<file path="src/rtl/pingpong_bank_ctrl_if.sv">
// Producer/consumer handshake and lane FIFO strobe/flag bundle for the ping-pong bank controller.
// The slave modport is the controller; the master side is the datapath and its environment.
interface pingpong_bank_ctrl_if #(
  parameter int unsigned LANES = 4
);
  logic               in_valid;
  logic               in_ready;
  logic               out_ready;
  logic               out_valid;
  logic               rdata_vld;
  logic               rd_last;
  logic [2*LANES-1:0] fifo_wr;
  logic [2*LANES-1:0] fifo_rd;
  logic [2*LANES-1:0] fifo_empty;
  logic [2*LANES-1:0] fifo_full;
  logic               wr_bank;
  logic               rd_bank;
  logic [3:0]         fifo_state;
  logic               err;

  modport slave (
    input  in_valid, out_ready, fifo_empty, fifo_full,
    output in_ready, out_valid, rdata_vld, rd_last, fifo_wr, fifo_rd,
           wr_bank, rd_bank, fifo_state, err
  );

  modport master (
    output in_valid, out_ready, fifo_empty, fifo_full,
    input  in_ready, out_valid, rdata_vld, rd_last, fifo_wr, fifo_rd,
           wr_bank, rd_bank, fifo_state, err
  );
endinterface

</file>
<file path="src/rtl/pingpong_bank_ctrl.sv">
// Ping-pong bank sequencer: fills one bank of lane FIFOs row by row while draining the other,
// issues per-FIFO strobes and cross-checks the FIFO flags against the bank state.
module pingpong_bank_ctrl #(
  parameter int unsigned LANES  = 4,
  parameter int unsigned DEPTH  = 4,
  parameter int unsigned CWIDTH = 3
) (
  input logic                    clk,
  input logic                    rst_n,
  pingpong_bank_ctrl_if.slave    bus
);

  typedef enum logic [1:0] {
    StEmpty    = 2'b00,
    StFilling  = 2'b01,
    StFull     = 2'b10,
    StDraining = 2'b11
  } bank_st_e;

  localparam logic [2*LANES-1:0] Bank0Mask = {{LANES{1'b0}}, {LANES{1'b1}}};
  localparam logic [2*LANES-1:0] Bank1Mask = ~Bank0Mask;
  localparam logic [CWIDTH-1:0]  LastRow   = CWIDTH'(DEPTH - 1);

  bank_st_e          state_q [2];
  bank_st_e          state_d [2];
  logic [CWIDTH-1:0] wcnt_q  [2];
  logic [CWIDTH-1:0] wcnt_d  [2];
  logic [CWIDTH-1:0] rcnt_q  [2];
  logic [CWIDTH-1:0] rcnt_d  [2];
  logic              wr_bank_q, wr_bank_d;
  logic              rd_bank_q, rd_bank_d;
  logic              err_q, err_d;
  logic              rdata_vld_q, rdata_vld_d;
  logic              rd_last_q, rd_last_d;
  logic              chk_en_q;

  logic              in_ready, out_valid, wr_beat, rd_beat;
  logic [1:0]        empty_ok, full_ok;

  always_ff @(posedge clk or negedge rst_n) begin
    if (!rst_n) begin
      for (int b = 0; b < 2; b++) begin
        state_q[b] <= StEmpty;
        wcnt_q[b]  <= '0;
        rcnt_q[b]  <= '0;
      end
      wr_bank_q   <= 1'b0;
      rd_bank_q   <= 1'b0;
      err_q       <= 1'b0;
      rdata_vld_q <= 1'b0;
      rd_last_q   <= 1'b0;
      chk_en_q    <= 1'b0;
    end else begin
      for (int b = 0; b < 2; b++) begin
        state_q[b] <= state_d[b];
        wcnt_q[b]  <= wcnt_d[b];
        rcnt_q[b]  <= rcnt_d[b];
      end
      wr_bank_q   <= wr_bank_d;
      rd_bank_q   <= rd_bank_d;
      err_q       <= err_d;
      rdata_vld_q <= rdata_vld_d;
      rd_last_q   <= rd_last_d;
      chk_en_q    <= 1'b1;
    end
  end

  always_comb begin
    in_ready  = (state_q[wr_bank_q] == StEmpty) || (state_q[wr_bank_q] == StFilling);
    out_valid = (state_q[rd_bank_q] == StFull) || (state_q[rd_bank_q] == StDraining);
    wr_beat   = bus.in_valid & in_ready;
    rd_beat   = out_valid & bus.out_ready;
  end

  // Write and read beats can never hit the same bank: their state preconditions are disjoint.
  always_comb begin
    for (int b = 0; b < 2; b++) begin
      state_d[b] = state_q[b];
      wcnt_d[b]  = wcnt_q[b];
      rcnt_d[b]  = rcnt_q[b];
    end
    wr_bank_d   = wr_bank_q;
    rd_bank_d   = rd_bank_q;
    rdata_vld_d = rd_beat;
    rd_last_d   = 1'b0;

    if (wr_beat) begin
      if (wcnt_q[wr_bank_q] == LastRow) begin
        state_d[wr_bank_q] = StFull;
        wcnt_d[wr_bank_q]  = '0;
        wr_bank_d          = ~wr_bank_q;
      end else begin
        state_d[wr_bank_q] = StFilling;
        wcnt_d[wr_bank_q]  = wcnt_q[wr_bank_q] + CWIDTH'(1);
      end
    end

    if (rd_beat) begin
      if (rcnt_q[rd_bank_q] == LastRow) begin
        state_d[rd_bank_q] = StEmpty;
        rcnt_d[rd_bank_q]  = '0;
        rd_bank_d          = ~rd_bank_q;
        rd_last_d          = 1'b1;
      end else begin
        state_d[rd_bank_q] = StDraining;
        rcnt_d[rd_bank_q]  = rcnt_q[rd_bank_q] + CWIDTH'(1);
      end
    end
  end

  always_comb begin
    empty_ok[0] = (bus.fifo_empty & Bank0Mask) == Bank0Mask;
    empty_ok[1] = (bus.fifo_empty & Bank1Mask) == Bank1Mask;
    full_ok[0]  = (bus.fifo_full & Bank0Mask) == Bank0Mask;
    full_ok[1]  = (bus.fifo_full & Bank1Mask) == Bank1Mask;
    err_d       = err_q;
    if (chk_en_q) begin
      for (int b = 0; b < 2; b++) begin
        if ((state_q[b] == StEmpty && !empty_ok[b]) || (state_q[b] == StFull && !full_ok[b])) begin
          err_d = 1'b1;
        end
      end
    end
  end

  assign bus.in_ready   = in_ready;
  assign bus.out_valid  = out_valid;
  assign bus.fifo_wr    = wr_beat ? (wr_bank_q ? Bank1Mask : Bank0Mask) : '0;
  assign bus.fifo_rd    = rd_beat ? (rd_bank_q ? Bank1Mask : Bank0Mask) : '0;
  assign bus.rdata_vld  = rdata_vld_q;
  assign bus.rd_last    = rd_last_q;
  assign bus.wr_bank    = wr_bank_q;
  assign bus.rd_bank    = rd_bank_q;
  assign bus.fifo_state = {state_q[1], state_q[0]};
  assign bus.err        = err_q;

endmodule

</file>
<file path="src/flat_wrapper.sv">
// flat-port wrapper written by rule: the top's interface ports become plain ports
module pingpong_bank_ctrl_flat 
#(
  parameter int unsigned LANES  = 4,
  parameter int unsigned DEPTH  = 4,
  parameter int unsigned CWIDTH = 3
)
  (clk, rst_n, bus_in_valid, bus_out_ready, bus_fifo_empty, bus_fifo_full, bus_in_ready, bus_out_valid, bus_rdata_vld, bus_rd_last, bus_fifo_wr, bus_fifo_rd, bus_wr_bank, bus_rd_bank, bus_fifo_state, bus_err);
  pingpong_bank_ctrl_if #(.LANES(LANES)) bus_i ();
  input logic clk;
  input logic rst_n;
  input wire logic [$bits(bus_i.in_valid)-1:0] bus_in_valid;
  input wire logic [$bits(bus_i.out_ready)-1:0] bus_out_ready;
  input wire logic [$bits(bus_i.fifo_empty)-1:0] bus_fifo_empty;
  input wire logic [$bits(bus_i.fifo_full)-1:0] bus_fifo_full;
  output wire logic [$bits(bus_i.in_ready)-1:0] bus_in_ready;
  output wire logic [$bits(bus_i.out_valid)-1:0] bus_out_valid;
  output wire logic [$bits(bus_i.rdata_vld)-1:0] bus_rdata_vld;
  output wire logic [$bits(bus_i.rd_last)-1:0] bus_rd_last;
  output wire logic [$bits(bus_i.fifo_wr)-1:0] bus_fifo_wr;
  output wire logic [$bits(bus_i.fifo_rd)-1:0] bus_fifo_rd;
  output wire logic [$bits(bus_i.wr_bank)-1:0] bus_wr_bank;
  output wire logic [$bits(bus_i.rd_bank)-1:0] bus_rd_bank;
  output wire logic [$bits(bus_i.fifo_state)-1:0] bus_fifo_state;
  output wire logic [$bits(bus_i.err)-1:0] bus_err;
  assign bus_i.in_valid = bus_in_valid;
  assign bus_i.out_ready = bus_out_ready;
  assign bus_i.fifo_empty = bus_fifo_empty;
  assign bus_i.fifo_full = bus_fifo_full;
  assign bus_in_ready = bus_i.in_ready;
  assign bus_out_valid = bus_i.out_valid;
  assign bus_rdata_vld = bus_i.rdata_vld;
  assign bus_rd_last = bus_i.rd_last;
  assign bus_fifo_wr = bus_i.fifo_wr;
  assign bus_fifo_rd = bus_i.fifo_rd;
  assign bus_wr_bank = bus_i.wr_bank;
  assign bus_rd_bank = bus_i.rd_bank;
  assign bus_fifo_state = bus_i.fifo_state;
  assign bus_err = bus_i.err;
  pingpong_bank_ctrl #(.LANES(LANES), .DEPTH(DEPTH), .CWIDTH(CWIDTH)) u_core (.clk(clk), .rst_n(rst_n), .bus(bus_i));
endmodule
</file>
<file path="config.mk">
export PLATFORM = asap7
export DESIGN_NAME = pingpong_bank_ctrl_flat
export DESIGN_NICKNAME = d
export VERILOG_FILES = /design/src/rtl/pingpong_bank_ctrl_if.sv /design/src/rtl/pingpong_bank_ctrl.sv /design/src/flat_wrapper.sv
export SDC_FILE = /design/constraint.sdc
export NUM_CORES = 1
export LEC_CHECK = 0
export ABC_AREA = 1
export BUFFER_PORTS_ARGS = -buffer_cell BUFx2_ASAP7_75t_R
export CORE_MARGIN = 2.5
export CORE_UTILIZATION = 45
export CORNER = TC
export CTS_BUF_LIST = BUFx8_ASAP7_75t_R
export DETAILED_ROUTE_END_ITERATION = 10
export PLACE_DENSITY = 0.7
export SKIP_CTS_REPAIR_TIMING = 1
export SLEW_MARGIN = 25
export SYNTH_ARGS = -nofsm -noshare
export SYNTH_HDL_FRONTEND = slang
export SYNTH_SLANG_ARGS = --single-unit
</file>
<file path="constraint.sdc">
# times in ps, capacitances in fF
create_clock -name clk -period 245 [get_ports clk]
set_clock_uncertainty 5 [all_clocks]
set_input_delay 24.5 -clock clk [delete_from_list [all_inputs] [get_ports clk]]
set_output_delay 24.5 -clock clk [all_outputs]
set_load 5 [all_outputs]
</file>
==> results_dict.tcl, run 1 <==
set metrics [dict create \
    layout.cells.most_common "BUFx2_ASAP7_75t_R" \
    layout-drive-gt1-share_pct 46.4 \
    grt_remaining_overflow 0 \
    max_slew_margin_pct 69.3 \
    routed.top_layer "M5" \
    worst_ir_drop_vdd_mv 6.50 \
    drt_iter0_drc 11 \
    cts.root.buffer_cell "BUFx8_ASAP7_75t_R" \
    initial_core_utilization_pct 46.7 \
    cts_made_buffers 3 \
    hold_viol_final 0 \
    detailedPlace.worstSlack_ps 8.89 \
    layoutNonFillerInstCount 289 \
    grt_pass1_wl_um 699 \
    layout_worst_path_cycle_share_pct 101 \
    critical_path_arrival_ps 218 \
    path_clk_slew_ps 16 \
    placement_rows 25 \
    die-width_um 12.0 \
    wl_per_cell_um 1.68 \
    flow.area_growth_from_synthesis_pct 37.1 \
    slew_viol_final 0 \
    vias 1460 \
    drc 0 \
    grtUsageTotal_pct 4.00 \
    setup_viol 7 \
    yosys-top-cells-area "DFFASRHQNx1_ASAP7_75t_R 38%, NAND2x1_ASAP7_75t_R 8.0%, OAI21x1_ASAP7_75t_R 7.0%" \
    die_y_um 12.0 \
    cell_area_after_placement_sq_um 26.6 \
    critical_path.slowest_cell "DFFASRHQNx1_ASAP7_75t_R" \
    wirelength_m2_um 164 \
    tritoncts "built" \
    cap_viol_max_count 0 \
    crit_path_start "u_core.bus.rd_bank$_DFFE_PN0P_" \
    syn_inst 158 \
    place.detailed.hpwl_um 392 \
    critical_path.cell_chain "BUFx6f > INVx8 > NAND2x2 > NOR2x2 > BUFx3" \
    synth-warning-count 1 \
    critical-path-top-delay-family "buffers and inverters" \
    dominantRegCellSynth "DFFASRHQNx1_ASAP7_75t_R" \
    hp_class "in2async" \
    failing_checks "setup timing" \
    ant_diodes 0 \
    timing.final.crit_period_ps 247 \
    total_placed_cells_including_tap_cells 265 \
    globalplace.congestion 0.506 \
    ys_seq_elements 22 \
    final.setup.worst_slack_ps -2.20 \
    final_cell_mix "32 x BUFx2_ASAP7_75t_R, 23 x BUFx3_ASAP7_75t_R, 23 x TIEHIx1_ASAP7_75t_R" \
    placement.io_buffers 46 \
    die-area_sq_um 143 \
    clock.fmax_ghz 4.05 \
    cts-htree-levels 1 \
    ys_seq_area_share_pct 38.3 \
    syn_area_sq_um 21.8 \
    final_antenna_net_count 0 \
    routed_wl_um 485 \
    powerDensity_nw_per_um2 30000 \
    ioPinCount 47 \
    grt_start_max_net_pins 23 \
    path_class "reg2out" \
    wp_buf_inv 3 \
    post_synth_num_cell_types 26 \
    detailroute.wirelength.m4_um 51 \
    clkLatencyLatePin_ps 45 \
    clk_path_buf_depth 2 \
    crit_path_max_fanout 7 \
    cp_slowest_stage_delay_ps 66 \
    wl_m3_um 230 \
    route.detailed.vias_per_inst 5.05 \
    cts.sink_count 22 \
    end_kind "output pin" \
    layout.cell_area.non_filler_sq_um 29.9 \
    reg2reg_from "u_core.bus.rd_bank$_DFFE_PN0P_" \
    synth_area_leader_cell "DFFASRHQNx1_ASAP7_75t_R" \
    cp_data_required_time_ps 216 \
    start_kind "flip-flop" \
    number_of_global_route_vias_before_repair 1363 \
    outcome "finished, violations left" \
    final_nets 261 \
    core_area_sq_um 46.7 \
    static_leak_nw 23.7 \
    worstMarginPinSlew_ps 98.1 \
    rsz_0062_raised_after_global_routing "true" \
    synth_top_cell_area_share_pct 38.3 \
    syn_avg_cell_area_sq_um 0.138 \
    first_pass_iters 3 \
    asyncSetResetFlopFracSynth_pct 100 \
]
## report_power, final
group,total [W],internal [W],switching [W]
Sequential,0.000209,0.000169,0.0000394
Combinational,0.000612,0.000253,0.000359
Clock,0.0000750,0.0000419,0.0000331
## cells by family after synthesis
kind of cell	Yosys count	share of synthesized area, %
flip-flops	22	38.3
AND/OR/NAND/NOR	67	33.4
other	1	0.201
AO/OA/AOI/OAI	23	12.2
XOR/XNOR	3	2.21
buffers and inverters	42	13.8
## state kept, by name, indices dropped and copies added (netlist names)
name and flops:
u_core.bus.rd_last 1, u_core.rcnt_q 6, u_core.bus.rdata_vld 1, u_core.bus.rd_bank 1
u_core.wcnt_q 6, u_core.bus.fifo_state 4, u_core.chk_en_q 1, u_core.bus.err 1
u_core.bus.wr_bank 1
## per-stage QoR
step	utilization, %	setup TNS [ps]	hold WS (ps)	power, W
global placement	57.0	0	37.7	0.000731
CTS	58.1	-278	-11.1	0.000809
finish	64.0	-5.63	2.23	0.000895
global route	64.0	-131	4.11	0.000932
detailed placement	57.0	0	39.1	0.000734
floorplan	-	0	-1.66	0.000667
## worst paths after layout
| kind | slack, ps | to | cells past startpoint |
|---|---|---|---|
| worst min-delay path | 2 | u_core.rcnt_q[5]$_DFFE_PN0P_ | 2 |
| worst max-delay path | -2 | bus_fifo_rd[7] | 5 |
| max in group asynchronous | 211 | u_core.wcnt_q[3]$_DFFE_PN0P_ | 2 |
| worst max register to register | 3 | u_core.bus.fifo_state[1]$_DFF_PN0_ | 7 |
| min in group clk | 6 | u_core.bus.rdata_vld$_DFF_PN0_ | 3 |
| worst min register to register | 48 | u_core.bus.err$_DFFE_PN0P_ | 1 |
## cells in the mapped netlist, types with 2 or more instances
| cell type | n |
|---|---|
| BUFx2_ASAP7_75t_R | 12 |
| AND3x1_ASAP7_75t_R | 2 |
| NAND2x1_ASAP7_75t_R | 20 |
| XNOR2x2_ASAP7_75t_R | 2 |
| NAND3x1_ASAP7_75t_R | 2 |
| INVx1_ASAP7_75t_R | 18 |
| AOI21x1_ASAP7_75t_R | 8 |
| OAI21x1_ASAP7_75t_R | 13 |
| DFFASRHQNx1_ASAP7_75t_R | 22 |
| AND2x2_ASAP7_75t_R | 6 |
| NOR2x2_ASAP7_75t_R | 9 |
| INVx2_ASAP7_75t_R | 7 |
| AND4x1_ASAP7_75t_R | 4 |
| NOR2x1_ASAP7_75t_R | 14 |
| NAND2x2_ASAP7_75t_R | 7 |
| BUFx12f_ASAP7_75t_R | 2 |
## layout make-up
type                       count  area (sq um)
tap                           50          1.46
inverter                      28          1.63
fill                         278          16.8
timing repair buffer          70          6.50
sequential                    22          8.34
multi-input combinational     93          10.4
tie                           23          1.01
clock buffer                   3         0.525
## per-layer routing
metal	track usage, %	vias up
M6	0	0
M5	2.66	0
M4	2.15	28
M1	-	607
M7	0	-
M3	7.39	67
M2	7.56	758
(Power assumes the default switching activity.)
==> run 2: changes to the inputs <==
Settings changed: CORE_UTILIZATION 45 to 49, PLACE_DENSITY 0.7 to 0.75, REMOVE_ABC_BUFFERS set to 1.
==> results_dict.tcl, run 2 (synthesis gave the netlist of run 1 again) <==
set metrics [dict create \
    outcome "complete, no violations" \
    placement.io_buffers 46 \
    crit_path_max_fanout 7 \
    vias 1506 \
    hold_viol_final 0 \
    cts_made_buffers 3 \
    clk_path_buf_depth 2 \
    static_leak_nw 22.0 \
    drt_iter0_drc 14 \
    ant_diodes 0 \
    layout.cell_area.non_filler_sq_um 29.0 \
    cp_data_required_time_ps 216 \
    final_cell_mix "30 x BUFx2_ASAP7_75t_R, 25 x BUFx3_ASAP7_75t_R, 23 x TIEHIx1_ASAP7_75t_R" \
    number_of_global_route_vias_before_repair 1467 \
    layout-drive-gt1-share_pct 45.7 \
    cts.sink_count 22 \
    m2_usage_pct 7.19 \
    tritoncts "built" \
    top_usage_layer "M3" \
    setup_total_negative_slack_ps 0 \
    layout.cells.most_common "BUFx2_ASAP7_75t_R" \
    layout_worst_path_cycle_share_pct 99.3 \
    route.detailed.vias_per_inst 5.38 \
    clkLatencyLatePin_ps 45 \
    drc 0 \
    path_clk_slew_ps 16 \
    grt_start_max_net_pins 23 \
    wl_m3_um 216 \
    detailroute.wirelength.m4_um 89 \
    max_slew_margin_pct 69.8 \
    powerDensity_nw_per_um2 30400 \
    gr-usage-m4_pct 4.47 \
    path_class "reg2out" \
    wl_per_cell_um 1.74 \
    place.detailed.hpwl_um 407 \
    rsz_0062_raised_after_global_routing "true" \
    core_area_sq_um 40.9 \
    grtUsageTotal_pct 4.26 \
    flow.area_growth_from_synthesis_pct 33.1 \
    critical_path_arrival_ps 214 \
    cell_area_after_placement_sq_um 26.5 \
    grt_remaining_overflow 0 \
    grt_pass1_wl_um 725 \
    cts.root.buffer_cell "BUFx8_ASAP7_75t_R" \
    fill_cells 208 \
    worst_ir_drop_vdd_mv 11.0 \
    cap_viol_max_count 0 \
    use_m3_pct 7.55 \
    wirelength_m2_um 150 \
    final_nets 256 \
    r2r.worst_path.cells 7 \
    globalplace.congestion 0.499 \
    routed_wl_um 486 \
    slew_viol_final 0 \
    postLayoutCoreUtil_pct 70.9 \
    initial_core_utilization_pct 53.3 \
    end_kind "output pin" \
    timing.final.crit_period_ps 243 \
    first_pass_iters 2 \
    ioPinCount 47 \
    cts-htree-levels 1 \
    clock.fmax_ghz 4.11 \
    setup_viol 0 \
    placement_rows 23 \
    hp_class "in2async" \
    worstMarginPinSlew_ps 96.7 \
    start_kind "flip-flop" \
    final_antenna_net_count 0 \
    die-width_um 11.7 \
    die_y_um 11.7 \
    die-area_sq_um 136 \
]
[run 2: layout make-up]
class	instances	area, sq um	area share (%)
Multi-Input combinational cell	93	10.5	36.1
Inverter	28	1.62	5.58
Sequential cell	22	8.34	28.7
Timing Repair Buffer	65	5.72	19.7
Tap cell	46	1.34	4.62
Tie cell	23	1.01	3.47
Clock buffer	3	0.525	1.81
[run 2: per-stage QoR]
step / hold WS (ps) / setup slack, ps / total power [W] / cells
final: 2.10 / 1.67 / 0.000881 / 280
after global routing: 3.80 / -6.42 / 0.000913 / 280
after CTS: -12.2 / -26.1 / 0.000814 / 265
after detailed placement: 37.8 / 9.28 / 0.000740 / 262
after global placement: 37.1 / 16.3 / 0.000732 / 262
after floorplan: -1.66 / -64.5 / 0.000625 / 166
[run 2: path summary, 6_finish.rpt]
check                                               startpoint  slack, ps                                 end
worst max register to register  u_core.bus.rd_bank$_DFFE_PN0P_          6  u_core.bus.fifo_state[1]$_DFF_PN0_
worst min-delay path                                     rst_n          2        u_core.bus.rd_last$_DFF_PN0_
worst max-delay path            u_core.bus.wr_bank$_DFFE_PN0P_          2                      bus_fifo_wr[7]
worst min register to register       u_core.chk_en_q$_DFF_PN0_         49          u_core.bus.err$_DFFE_PN0P_
min in group clk                                 bus_out_ready          5      u_core.bus.rdata_vld$_DFF_PN0_
max in group asynchronous                                rst_n        209          u_core.bus.err$_DFFE_PN0P_
[run 2: per-layer routing]
layer,part of all wire [%],up-vias
M1,-,597
M2,31,800
M3,44,90
M4,18,19
M5,6.2,0
M6,0,0
M7,0,-
[run 2: where the power goes]
| group | internal (W) | switching [W] |
|---|---|---|
| combinational | 0.000237 | 0.000366 |
| clock | 0.0000418 | 0.0000318 |
| sequential | 0.000169 | 0.0000354 |
[run 2: critical path, cell delays in order, from the launching register on]
cell and delay [ps]:
DFFASRHQNx1_ASAP7_75t_R 59, BUFx6f_ASAP7_75t_R 28, INVx11_ASAP7_75t_R 11, NAND2x2_ASAP7_75t_R 16, NOR2x2_ASAP7_75t_R 21, BUFx3_ASAP7_75t_R 29
==> run 3: changes to the inputs <==
Settings changed: PLACE_DENSITY 0.75 to 0.76.
==> results_dict.tcl, run 3 (synthesis gave the netlist of run 1 again) <==
set metrics [dict create \
    drc 0 \
    start_kind "flip-flop" \
    final.setup.worst_slack_ps 1.58 \
    powerDensity_nw_per_um2 30200 \
    drt_iter0_drc 19 \
    clk_path_buf_depth 2 \
    critical_path_arrival_ps 214 \
    outcome "complete, no violations" \
    power_switching_share_pct 49.1 \
    internal_power_w 0.000444 \
    layout.cell_area.non_filler_sq_um 28.9 \
    setup_viol 0 \
    cp_slowest_stage_delay_ps 59 \
    initial_core_utilization_pct 53.3 \
    seq_power_share_pct 23.7 \
    post-layout-total-power_w 0.000873 \
    timing.final.crit_period_ps 243 \
    first_pass_iters 2 \
    critical_path.cell_chain "BUFx6f > INVx11 > NAND2x2 > NOR2x2 > BUFx3" \
    route.detailed.vias_per_inst 5.57 \
    grt_pass1_wl_um 758 \
    net-switching-power_w 0.000429 \
    layout_worst_path_cycle_share_pct 99.4 \
    comb_power_share_pct 67.8 \
    clock.fmax_ghz 4.11 \
    pwr-share-clk_pct 8.5 \
    die-area_sq_um 136 \
    grt_remaining_overflow 0 \
    ant_diodes 0 \
    cts.sink_count 22 \
    die-width_um 11.7 \
    crit_path_max_fanout 6 \
    layout-drive-gt1-share_pct 45.3 \
    cp_data_required_time_ps 216 \
    cts.root.buffer_cell "BUFx8_ASAP7_75t_R" \
    static_leak_nw 22.0 \
    worstMarginPinSlew_ps 101 \
    r2r.worst_path.cells 8 \
    end_kind "output pin" \
    r2r_slack_ps 8 \
    core_area_sq_um 40.9 \
    vias 1560 \
    worst_ir_drop_vdd_mv 10.1 \
    place.detailed.hpwl_um 419 \
    cts_made_buffers 3 \
    globalplace.congestion 0.504 \
    worst_hold_slack_ps 1.97 \
    placement.io_buffers 46 \
    grtUsageTotal_pct 4.47 \
    ioPinCount 47 \
    rsz_0062_raised_after_global_routing "true" \
    flow.area_growth_from_synthesis_pct 32.5 \
    path_clk_slew_ps 15 \
    critical_path.slowest_cell "DFFASRHQNx1_ASAP7_75t_R" \
    hp_class "in2async" \
    die_y_um 11.7 \
    cts-htree-levels 1 \
    detailedPlace.worstSlack_ps 5.90 \
    slew_viol_final 0 \
    wl_per_cell_um 1.78 \
    grt_start_max_net_pins 23 \
    cell_area_after_placement_sq_um 26.4 \
    clkLatencyLatePin_ps 45 \
    final_cell_mix "30 x BUFx2_ASAP7_75t_R, 28 x BUFx3_ASAP7_75t_R, 23 x TIEHIx1_ASAP7_75t_R" \
    tritoncts "built" \
    final_nets 256 \
    routed_wl_um 497 \
    cap_viol_max_count 0 \
    reg2reg_to "u_core.bus.fifo_state[0]$_DFF_PN0_" \
    hold_viol_final 0 \
    path_class "reg2out" \
    crit_path_start "u_core.bus.wr_bank$_DFFE_PN0P_" \
    reg2reg_from "u_core.bus.wr_bank$_DFFE_PN0P_" \
    final_antenna_net_count 0 \
    setup_total_negative_slack_ps 0 \
    layout.cells.most_common "BUFx2_ASAP7_75t_R" \
    max_slew_margin_pct 68.4 \
    number_of_global_route_vias_before_repair 1519 \
    placement_rows 23 \
]
## run 3: critical path: cells and delay by family, from the launching register on
| kind | cells | cell delay (ps) |
|---|---|---|
| flops | 1 | 59 |
| buf+inv | 3 | 67 |
| simple gates | 2 | 40 |
## run 3: worst max-delay path by stage
stage	endpoint	slack, ps
5_1_grt	bus_fifo_wr[5]	-8
6_report	bus_fifo_wr[5]	2
3_3_place_gp	u_core.wcnt_q[3]$_DFFE_PN0P_	10
4_1_cts	bus_fifo_wr[1]	-13
2_1_floorplan	u_core.bus.wr_bank$_DFFE_PN0P_	-65
3_5_place_dp	u_core.wcnt_q[3]$_DFFE_PN0P_	6
## run 3: metal layers
| layer | track usage, % | wire length [um] |
|---|---|---|
| M2 | 8.15 | 160 |
| M4 | 3.62 | 72 |
| M6 | 0 | 0 |
| M7 | 0 | 0 |
| M5 | 2.73 | 41 |
| M3 | 7.75 | 222 |
## run 3: cell type report
type | count | area, sq um
Clock buffer | 3 | 0.525
Fill cell | 225 | 12.0
Inverter | 28 | 1.60
Multi-Input combinational cell | 93 | 10.4
Sequential cell | 22 | 8.34
Tap cell | 46 | 1.34
Tie cell | 23 | 1.01
Timing Repair Buffer | 65 | 5.66
## run 3: metrics by stage
stage | util, % | cells
after floorplan | - | 166
after global placement | 64.6 | 261
after detailed placement | 64.6 | 261
after CTS | 65.9 | 264
after global routing | 70.6 | 280
final | 70.6 | 280
## run 3: power by group through the flow
stage / Clock (W) / Sequential, W / Combinational [W]
6_report: 0.0000739 / 0.000207 / 0.000592
5_1_grt: 0.0000781 / 0.000211 / 0.000618
4_1_cts: 0.0000745 / 0.000208 / 0.000530
3_5_place_dp: 0 / 0.000210 / 0.000529
3_3_place_gp: 0 / 0.000209 / 0.000523
2_1_floorplan: 0 / 0.000232 / 0.000393
